`src/rtl/clock_irq.sv`:
```
// Interrupt unit for the clock/timer peripheral: latches the prescaler tick and
// counter-zero edges as pending events, then masks and gates them into one registered irq.
module clock_irq #(
  parameter int WIDTH = 32
) (
  input  logic             clk,
  input  logic             reset,
  input  logic [WIDTH-1:0] addr,
  input  logic [WIDTH-1:0] din,
  input  logic             wen,
  input  logic             cs,
  output logic [WIDTH-1:0] dout,
  input  logic             tick,
  input  logic [15:0]      zero,
  output logic             irq
);

  typedef enum logic [1:0] {
    REG_PEND = 2'd0,
    REG_MASK = 2'd1,
    REG_CTRL = 2'd2,
    REG_ID   = 2'd3
  } reg_sel_e;

  reg_sel_e    sel;
  logic        wr;
  logic [15:0] pend;
  logic [15:0] mask;
  logic        en;
  logic [15:2] zprev;
  logic [15:0] set;
  logic [15:0] clr;
  logic [15:0] masked;
  logic [4:0]  id_idx;
  logic [WIDTH-1:0] id_reg;

  // Upper address/data bits and zero[1:0] carry no meaning for this block.
  logic unused_bits;
  assign unused_bits = ^{addr[WIDTH-1:2], din[WIDTH-1:16], zero[1:0]};

  assign sel    = reg_sel_e'(addr[1:0]);
  assign wr     = cs & wen;
  assign masked = pend & mask;

  assign set[0]    = tick;
  assign set[1]    = tick & pend[0];
  assign set[15:2] = zero[15:2] & ~zprev;
  assign clr       = (wr && sel == REG_PEND) ? din[15:0] : 16'h0000;

  // NOTE: every always_comb output gets a default before any branch so no latch is inferred.
  always_comb begin
    id_idx = 5'h1F;
    // Scanning downward lets the lowest set bit overwrite higher ones.
    for (int i = 15; i >= 0; i--) begin
      if (masked[i]) id_idx = 5'(i);
    end
  end

  always_comb begin
    id_reg          = '0;
    id_reg[4:0]     = id_idx;
    id_reg[WIDTH-1] = |masked;
  end

  always_comb begin
    dout = '0;
    unique case (sel)
      REG_PEND: dout[15:0] = pend;
      REG_MASK: dout[15:0] = mask;
      REG_CTRL: dout[0]    = en;
      REG_ID:   dout       = id_reg;
    endcase
  end

  // NOTE: state registers use non-blocking assignments so every flop samples pre-edge values.
  always_ff @(posedge clk or negedge reset) begin
    if (!reset) begin
      pend  <= '0;
      mask  <= '0;
      en    <= 1'b0;
      irq   <= 1'b0;
      // Timer counters come out of reset at zero; all-ones here suppresses a false edge.
      zprev <= '1;
    end else begin
      zprev <= zero[15:2];
      pend  <= set | (pend & ~clr);
      irq   <= en & (|masked);
      if (wr && sel == REG_MASK) mask <= din[15:0];
      if (wr && sel == REG_CTRL) en   <= din[0];
    end
  end

endmodule

```
`config.mk`:
```
export PLATFORM = ihp-sg13g2
export DESIGN_NAME = clock_irq
export DESIGN_NICKNAME = d
export VERILOG_FILES = /design/src/rtl/clock_irq.sv
export SDC_FILE = /design/constraint.sdc
export NUM_CORES = 1
export LEC_CHECK = 0
export ABC_AREA = 1
export ABC_CLOCK_PERIOD_IN_PS = 1200
export BUFFER_PORTS_ARGS = -buffer_cell sg13g2_buf_2
export CAP_MARGIN = 20
export CORE_UTILIZATION = 48
export CTS_CLUSTER_DIAMETER = 200
export CTS_CLUSTER_SIZE = 4
export DETAILED_ROUTE_END_ITERATION = 8
export PLACE_DENSITY = 0.89
export SETUP_SLACK_MARGIN = 0.2
export SLEW_MARGIN = 40
export SYNTH_ARGS = -nofsm -noshare
export SYNTH_HDL_FRONTEND = slang
export SYNTH_SLANG_ARGS = --single-unit
```
`constraint.sdc`:
```
create_clock -name clk -period 1.2 [get_ports clk]
set_input_delay 0.3 -clock clk [delete_from_list [all_inputs] [get_ports clk]]
set_output_delay 0.3 -clock clk [all_outputs]
set_load 0.03 [all_outputs]
```
==> results of run 1 <==
placed cells by master (no fill, tap or decap), types with 2 or more instances in the layout:
cell type,n
buf_8,12
nor3_1,2
dfrbpq_1,45
inv_1,66
buf_4,13
a21oi_1,3
buf_1,52
o21ai_1,62
tielo,15
nand2_1,13
nor2_2,6
a21oi_2,2
buf_16,3
nand2_2,53
buf_2,57
a22oi_1,4
nor2_1,4
dfrbpq_2,3
layout make-up:
type	instances	area [um2]	area share
clock buffer	16	181.4	0.03085
inverter	68	384.7	0.06539
multi-input combinational	155	1530	0.2600
sequential	48	2357	0.4007
tie	15	108.9	0.01851
timing repair buffer	121	1321	0.2246
state kept, by name, indices dropped and copies added, names as in the netlist:
signal and flops:
mask 16, en 1, zprev 14, pend 16, irq 1
critical path, stage by stage (launching register included):
cell,delay (ns)
dfrbpq_2,0.20
nand2_2,0.06
inv_2,0.04
nand2_2,0.05
nand2_2,0.04
nand2_2,0.04
nand2_2,0.03
nand2_2,0.05
nand2_2,0.03
nand2_2,0.04
nand2_2,0.03
nand2_2,0.05
nand2_2,0.04
nand2_2,0.04
nand2_2,0.03
nand2_2,0.05
nand2_2,0.04
nand2_2,0.06
buf_8,0.10
per-layer routing:
| metal | vias up | part of all wire | routed length, um | track usage |
|---|---|---|---|---|
| Metal1 | 1176 | - | - | - |
| Metal2 | 968 | 0.56 | 5144 | 0.1905 |
| Metal3 | 91 | 0.39 | 3640 | 0.1053 |
| Metal4 | 4 | 0.050 | 465 | 0.003579 |
| Metal5 | - | 0.00086 | 8 | 0 |
final timing paths:
path | end | slack, ns | cells past startpoint
max in group asynchronous | mask[11] | 0.57 | 3
worst max-delay path | dout[0] | -0.33 | 18
worst max register to register | irq | 0.18 | 9
worst min register to register | pend[5] | 0.28 | 2
min in group asynchronous | zprev[5] | 0.28 | 1
worst min-delay path | zprev[4] | 0.18 | 2
through the flow:
stage	total power, W	utilization
5_1_grt	0.003993	0.6892
6_report	0.003836	0.6892
3_3_place_gp	0.003033	0.6129
4_1_cts	0.003809	0.6684
2_1_floorplan	0.002802	-
3_5_place_dp	0.003060	0.6129
power groups by stage:
stage | Clock (W) | Combinational (W) | Sequential (W)
4_1_cts | 0.000706 | 0.000748 | 0.00236
2_1_floorplan | 0 | 0.000427 | 0.00237
3_3_place_gp | 0 | 0.000663 | 0.00237
5_1_grt | 0.000768 | 0.000858 | 0.00237
6_report | 0.000692 | 0.000788 | 0.00236
3_5_place_dp | 0 | 0.000683 | 0.00238
logic make-up (layout without fill, tap and decap cells):
logic type | after synthesis | count (layout) | share of synthesized area
buffers and inverters | 89 | 205 | 0.1233
other | 1 | 15 | 0.001683
AOI/OAI and AO/OA | 73 | 73 | 0.1586
and+or+nand+nor | 82 | 82 | 0.1712
DFF | 48 | 48 | 0.5452
repair_timing:
action	4_1_cts	5_1_grt
setup buffers	7	7
cloned	0	0
pin swaps	9	6
endpoints found under the setup margin	30	19
resized for setup	33	26
==> flow_summary.yaml, run 1 <==
layout:
  syn2layout_area_growth_pct: 36.39
  final_layout_size_suffix_gt1_frac: 0.3617
  fin_area_mm2: 0.005882
  nFillCells: 403
  antennaDiodeCount: 0
  stdcell_count: 423
  fin_nets: 503
synthesis:
  synth-main-ff-cell: "dfrbpq_1"
  yosys_warnings: 1
  yosysMostFrequentCell: "inv_1"
  ys_ff_latch: 48
  synth.avg_cell_area_um2: 14.72
  ys_seq_area_frac: 0.5452
  syn_inst: 293
  synth_area_mm2: 0.004313
  yosys.area.top_type: "dfrbpq_1"
  synth.distinct_cells: 21
  synth_top_area_share: 0.5452
  yosys-top-cells-area: "dfrbpq_1 (55%), o21ai_1 (13%), inv_1 (8.5%)"
  synth_common_cells: "inv_1 (67), o21ai_1 (62), dfrbpq_1 (48), nand2_1 (38), nand2_2 (28)"
critical_path:
  critPathMaxFanout: 2
  worstPathArrival_ns: 1.23
  end_kind: "primary output"
  startpoint_type: "flip-flop"
  crit_type: "flip-flop to primary output"
  cp.required_ns: 0.90
  timing.rr.start: "mask[14]"
  timing.critical_path.from: "pend[14]"
route:
  postRouteWirelength_mm: 9.259
  drcViolationCount: 0
  dr.first_iter.drc_count: 170
  viasPerCell: 5.293
  wl_per_cell_um: 21.89
  vias: 2239
  ant_nets: 0
  drt_first_pass_iters: 5
worst_hold_path:
  worstHoldStart: "zero[4]"
  hold_class: "input pin to flip-flop"
grt:
  antenna_found_initial: 0
  grt_use_total: 0.07199
  grt_max_degree: 9
  overflow: 0
  grt_pass1_vias: 2154
  grt_pass1_wl_mm: 13.47
cts:
  cts_num_sinks: 48
  cts_hold_buf: 0
  cts_tree: "done"
  clock_path_buffers: 2
  numCtsBuffers: 9
  clock_latency_ns: 0.23
  htreeDepth: 3
  path_clk_slew_ns: 0.05
  cts-root-buf: "buf_4"
status:
  status: "finished with violations"
  violations: "negative setup slack"
sta:
  holdWs_ns: 0.1835
  max_slew.worst_pin.slew_ns: 0.2354
  min_period_ns: 1.533
  fanout_violations: 0
  fin_worst_skew_ns: 0.005443
  rsz0062_at_grt: "true"
  finalHoldViolCount: 0
  setup_violations: 7
  finalCritPeriodShare: 1.277
  max_freq_mhz: 652.4
  worst_slack_ns: -0.3329
  relSlewSlack: 0.9061
  tns_ns: -1.302
  maxSlewViolCount: 0
pwr:
  peakVddDrop_v: 0.007531
  cellPowerDensity_mw_per_mm2: 652.1
  comb_power_share: 0.205
  pwr-share-seq: 0.614
  p_leak_nw: 212.6
  p_switching_w: 0.0008713
  power.internal_w: 0.002965
  swShare: 0.2271
  p_clk_frac: 0.180
floorplanning:
  die_h_um: 129.8
  io_pins: 118
  nWellTaps: 0
  dieArea_mm2: 0.01685
  core.rowCount: 24
  core_area_mm2: 0.008535
  initial_utilization: 0.5053
  die_w_um: 129.8
placement:
  hpwl_mm: 7.017
  dpl_worst_slack_ns: -0.1251
  dp.cells: 393
  numPortBuffers: 54
  gp_congestion: 0.5072
  placed_area_mm2: 0.005231
flow_run:
  drv_cap: 0
Power figures use the tool's default switching activity.
==> inputs of run 2 (changes only) <==
CORE_ASPECT_RATIO = 0.8   (was not set)
==> run 2 against run 1 <==
Compared with the run above: the flow still finishes with violations (negative setup slack); sequential power about the same; worst setup slack improved by 0.0092 ns; highest routed layer is now Metal4; clock-buffer cell count stayed put; first-iteration DRC count fell by 39%; flip-flop and latch count did not move.
==> flow_summary.yaml, run 2 (synthesis gave the netlist of run 1 again) <==
status:
  status: "finished with violations"
  violations: "negative setup slack"
sta:
  holdWs_ns: 0.1813
  rsz0062_at_grt: "true"
  relSlewSlack: 0.9052
  setup_violations: 6
  finalHoldViolCount: 0
  max_freq_mhz: 656.3
  finalCritPeriodShare: 1.270
  maxSlewViolCount: 0
  fin_worst_skew_ns: 0.01030
  fanout_violations: 0
  worst_slack_ns: -0.3237
  min_period_ns: 1.524
  max_slew.worst_pin.slew_ns: 0.2377
floorplanning:
  die_w_um: 141.0
  core_area_mm2: 0.008782
  dieArea_mm2: 0.01689
  nWellTaps: 0
  die_h_um: 119.8
  core.rowCount: 22
  io_pins: 118
  initial_utilization: 0.4911
worst_hold_path:
  worstHoldStart: "zero[7]"
  min_to: "zprev[7]"
  whs_path_depth: 2
  hold_class: "input pin to flip-flop"
layout:
  syn2layout_area_growth_pct: 32.10
  nFillCells: 447
  layout.cells.most_common_list: "inv_1 (65), o21ai_1 (62), buf_1 (56)"
  fin_nets: 500
  final_common_cell: "inv_1"
  top_regs: "mask (16), pend (16), zprev (14)"
  utilization: 0.6488
  fin_area_mm2: 0.005697
  antennaDiodeCount: 0
  final_layout_size_suffix_gt1_frac: 0.2952
critical_path:
  startpoint_type: "flip-flop"
  reg2reg_depth: 7
  crit_type: "flip-flop to primary output"
  end_kind: "primary output"
  rrSetupSlack_ns: 0.27
  worstPathArrival_ns: 1.22
  critPathMaxFanout: 2
  timing.rr.start: "mask[11]"
  reg2reg_to: "irq"
  cp.required_ns: 0.90
route:
  drcViolationCount: 0
  drt_first_pass_iters: 4
  postRouteWirelength_mm: 8.864
  vias: 2115
  viasPerCell: 5.036
  ant_nets: 0
  dr.first_iter.drc_count: 104
  wl_per_cell_um: 21.10
cts:
  path_clk_slew_ns: 0.05
  cts_num_sinks: 48
  numCtsBuffers: 9
  htreeDepth: 3
  clock_path_buffers: 2
  clock_latency_ns: 0.24
  cts-root-buf: "buf_4"
  cts_tree: "done"
pwr:
  finalPower_w: 0.003805
  cellPowerDensity_mw_per_mm2: 667.8
  peakVddDrop_v: 0.007160
  p_leak_nw: 234.4
grt:
  grt_pass1_vias: 2140
  grt_use_total: 0.07299
  overflow: 0
  grt_max_degree: 9
  grt_pass1_wl_mm: 13.56
  antenna_found_initial: 0
placement:
  placed_area_mm2: 0.005334
  numPortBuffers: 54
  gp_congestion: 0.5011
  hpwl_mm: 7.044
flow_run:
  drv_cap: 0
-- run 2: worst max path at each step --
stage | start | to
final | mask[14] | dout[0]
after global routing | mask[14] | dout[0]
after CTS | mask[14] | dout[0]
after detailed placement | mask[14] | dout[0]
after global placement | mask[14] | dout[0]
after floorplan | mask[14] | dout[0]
-- run 2: final cells by class --
cell class	instances	area, um2	share of cell area
timing repair buffer	118	1221	0.2143
tie	15	108.9	0.01911
multi-input combinational	155	1441	0.2529
clock buffer	16	181.4	0.03185
inverter	68	386.5	0.06783
sequential	48	2359	0.4140
-- run 2: report_power, final --
group	internal, W	total [W]	switching [W]
Clock	0.000341	0.000698	0.000357
Combinational	0.000309	0.000749	0.000441
Sequential	0.00229	0.00236	0.0000631
Total	0.00294	0.00380	0.000861
-- run 2: what timing repair did --
item,CTS,global route
setup endpoints to repair,17,18
pin swaps,6,3
endpoints found under the hold margin,0,0
gates resized for setup,12,6
setup buffers,4,2
hold buffers,0,0
-- run 2: worst max-delay path, stage by stage (launching register included) --
cell,delay (ns)
dfrbpq_2,0.20
nand2_2,0.05
inv_2,0.04
nand2_2,0.05
nand2_2,0.04
nand2_2,0.04
nand2_2,0.03
nand2_2,0.04
nand2_2,0.03
nand2_2,0.04
nand2_2,0.04
nand2_2,0.04
nand2_2,0.03
nand2_2,0.05
nand2_2,0.04
nand2_2,0.04
nand2_2,0.04
nand2_2,0.06
buf_8,0.09
-- run 2: routing by layer --
| metal | up-vias | routed length [um] | track usage |
|---|---|---|---|
| Metal5 | - | 0 | 0 |
| Metal4 | 0 | 237 | 0 |
| Metal3 | 53 | 3523 | 0.1083 |
| Metal2 | 897 | 5103 | 0.1946 |
| Metal1 | 1165 | - | - |
-- run 2: metrics by stage --
stage	std cells	setup slack (ns)	TNS, ns
6_report	420	-0.3237	-1.267
5_1_grt	420	-0.4281	-2.076
4_1_cts	418	-0.3408	-1.365
3_5_place_dp	398	-0.08847	-0.4707
3_3_place_gp	398	-0.05825	-0.2887
2_1_floorplan	307	0.04710	0
==> inputs of run 3 (changes only) <==
PLACE_DENSITY = 0.78   (was 0.89)
==> run 3 against run 2 <==
Compared with the run above: the flow still finishes with violations (negative setup slack); fmax shrank 3.4%; global-route usage grew 0.31 points; worst hold slack lost 0.0053 ns; combinational power grew 8.9%; critical endpoint is now irq; first-iteration DRC count shrank 25%; critical path type is now flip-flop to flip-flop; cell count grew 5.0%; non-clock buffer count grew 21.
==> flow_summary.yaml, run 3 (synthesis gave the netlist of run 1 again) <==
layout:
  stdcell_count: 441
  fin_nets: 521
  fin_area_mm2: 0.006071
  final_layout_size_suffix_gt1_frac: 0.3560
  antennaDiodeCount: 0
  syn2layout_area_growth_pct: 40.77
  final_common_cell: "buf_1"
  top_regs: "mask (16), pend (16), zprev (14)"
  layout.cells.most_common_list: "buf_1 (72), inv_1 (64), o21ai_1 (62)"
sta:
  holdWs_ns: 0.1760
  max_freq_mhz: 634.0
  fin_worst_skew_ns: 0.006288
  worst_slack_ns: -0.3773
  fanout_violations: 0
  setup_violations: 7
  rsz0062_at_grt: "true"
  maxSlewViolCount: 0
  min_period_ns: 1.577
  finalCritPeriodShare: 1.314
  max_slew.worst_pin.slew_ns: 0.2461
  finalHoldViolCount: 0
  relSlewSlack: 0.9018
critical_path:
  end_kind: "flip-flop"
  cp.required_ns: 1.33
  crit_type: "flip-flop to flip-flop"
  critPathMaxFanout: 2
  worstPathArrival_ns: 1.71
  timing.rr.start: "pend[10]"
  startpoint_type: "flip-flop"
  timing.critical_path.from: "pend[10]"
cts:
  clock_latency_ns: 0.24
  cts_num_sinks: 48
  htreeDepth: 3
  path_clk_slew_ns: 0.05
  cts-root-buf: "buf_4"
  cts_hold_buf: 0
  numCtsBuffers: 9
  clock_path_buffers: 2
  cts_tree: "done"
placement:
  gp_congestion: 0.5031
  dp.cells: 403
  hpwl_mm: 6.811
  placed_area_mm2: 0.005383
  numPortBuffers: 54
  dpl_worst_slack_ns: -0.08933
route:
  drcViolationCount: 0
  viasPerCell: 5.007
  wl_per_cell_um: 20.83
  postRouteWirelength_mm: 9.185
  vias: 2208
  dr.first_iter.drc_count: 78
  ant_nets: 0
  drt_first_pass_iters: 4
floorplanning:
  die_w_um: 141.0
  die_h_um: 119.8
  io_pins: 118
  dieArea_mm2: 0.01689
  initial_utilization: 0.4911
  nWellTaps: 0
  core_area_mm2: 0.008782
  core.rowCount: 22
grt:
  grt_use_total: 0.07614
  grt_max_degree: 9
  antenna_found_initial: 0
  grt_pass1_wl_mm: 14.14
  grt_pass1_vias: 2301
  overflow: 0
pwr:
  finalPower_w: 0.003887
  peakVddDrop_v: 0.009091
  p_leak_nw: 216.1
  cellPowerDensity_mw_per_mm2: 640.3
status:
  status: "finished with violations"
  violations: "negative setup slack"
worst_hold_path:
  worstHoldStart: "zero[9]"
  hold_class: "input pin to flip-flop"
flow_run:
  drv_cap: 0
[run 3: changes by cell type in the layout (fill, tap and decap cells not counted), sizes merged]
cell,change
buf,+21
[run 3: per-stage QoR]
stage / util / setup TNS [ns]
after global placement: 0.6130 / -0.3372
after detailed placement: 0.6130 / -0.4801
final: 0.6913 / -2.102
after CTS: 0.6733 / -1.848
after floorplan: - / 0
after global routing: 0.6913 / -3.059
[run 3: timing repair]
item,in CTS,in global routing
setup buffers,18,4
pin swaps,7,9
endpoints found under the setup margin,17,18
gates resized for setup,33,21
[run 3: cell type report]
| cell class | count | area [um2] |
|---|---|---|
| flip-flops and latches | 48 | 2368 |
| clock buffers | 16 | 181.4 |
| fillers | 428 | 2711 |
| repair buffers | 139 | 1502 |
| tie cells | 15 | 108.9 |
| multi-input cells | 155 | 1522 |
| inverters | 68 | 388.3 |
[run 3: final timing paths]
path / slack (ns) / depth (start not counted) / endpoint
setup / recovery: -0.38 / 16 / irq
hold reg to reg: 0.27 / 2 / pend[13]
min in group asynchronous: 0.31 / 1 / zprev[2]
setup reg to reg: -0.38 / 16 / irq
hold / removal: 0.18 / 2 / zprev[9]
max in group asynchronous: 0.56 / 2 / irq
[run 3: per-layer routing]
metal / global-route usage / routed length, um / vias to the layer above
Metal5: 0 / 0 / -
Metal2: 0.1884 / 5122 / 953
Metal3: 0.1231 / 3860 / 41
Metal1: - / - / 1214
Metal4: 0.001123 / 202 / 0
[run 3: worst max-delay path: stages (launching register included)]
cell and delay, ns:
dfrbpq_2 0.20, nand2_2 0.05, nand2_2 0.07, nor2_2 0.07, nand4_1 0.14, nor4_2 0.17
buf_2 0.14, buf_1 0.07, buf_1 0.06, buf_1 0.06, buf_1 0.07, buf_2 0.08
buf_1 0.07, buf_1 0.07, buf_1 0.06, buf_1 0.06, nor2_1 0.03
[run 3: where the power goes]
group	internal [W]	switching, W
sequential	0.00230	0.0000623
combinational	0.000350	0.000466
clock	0.000341	0.000369
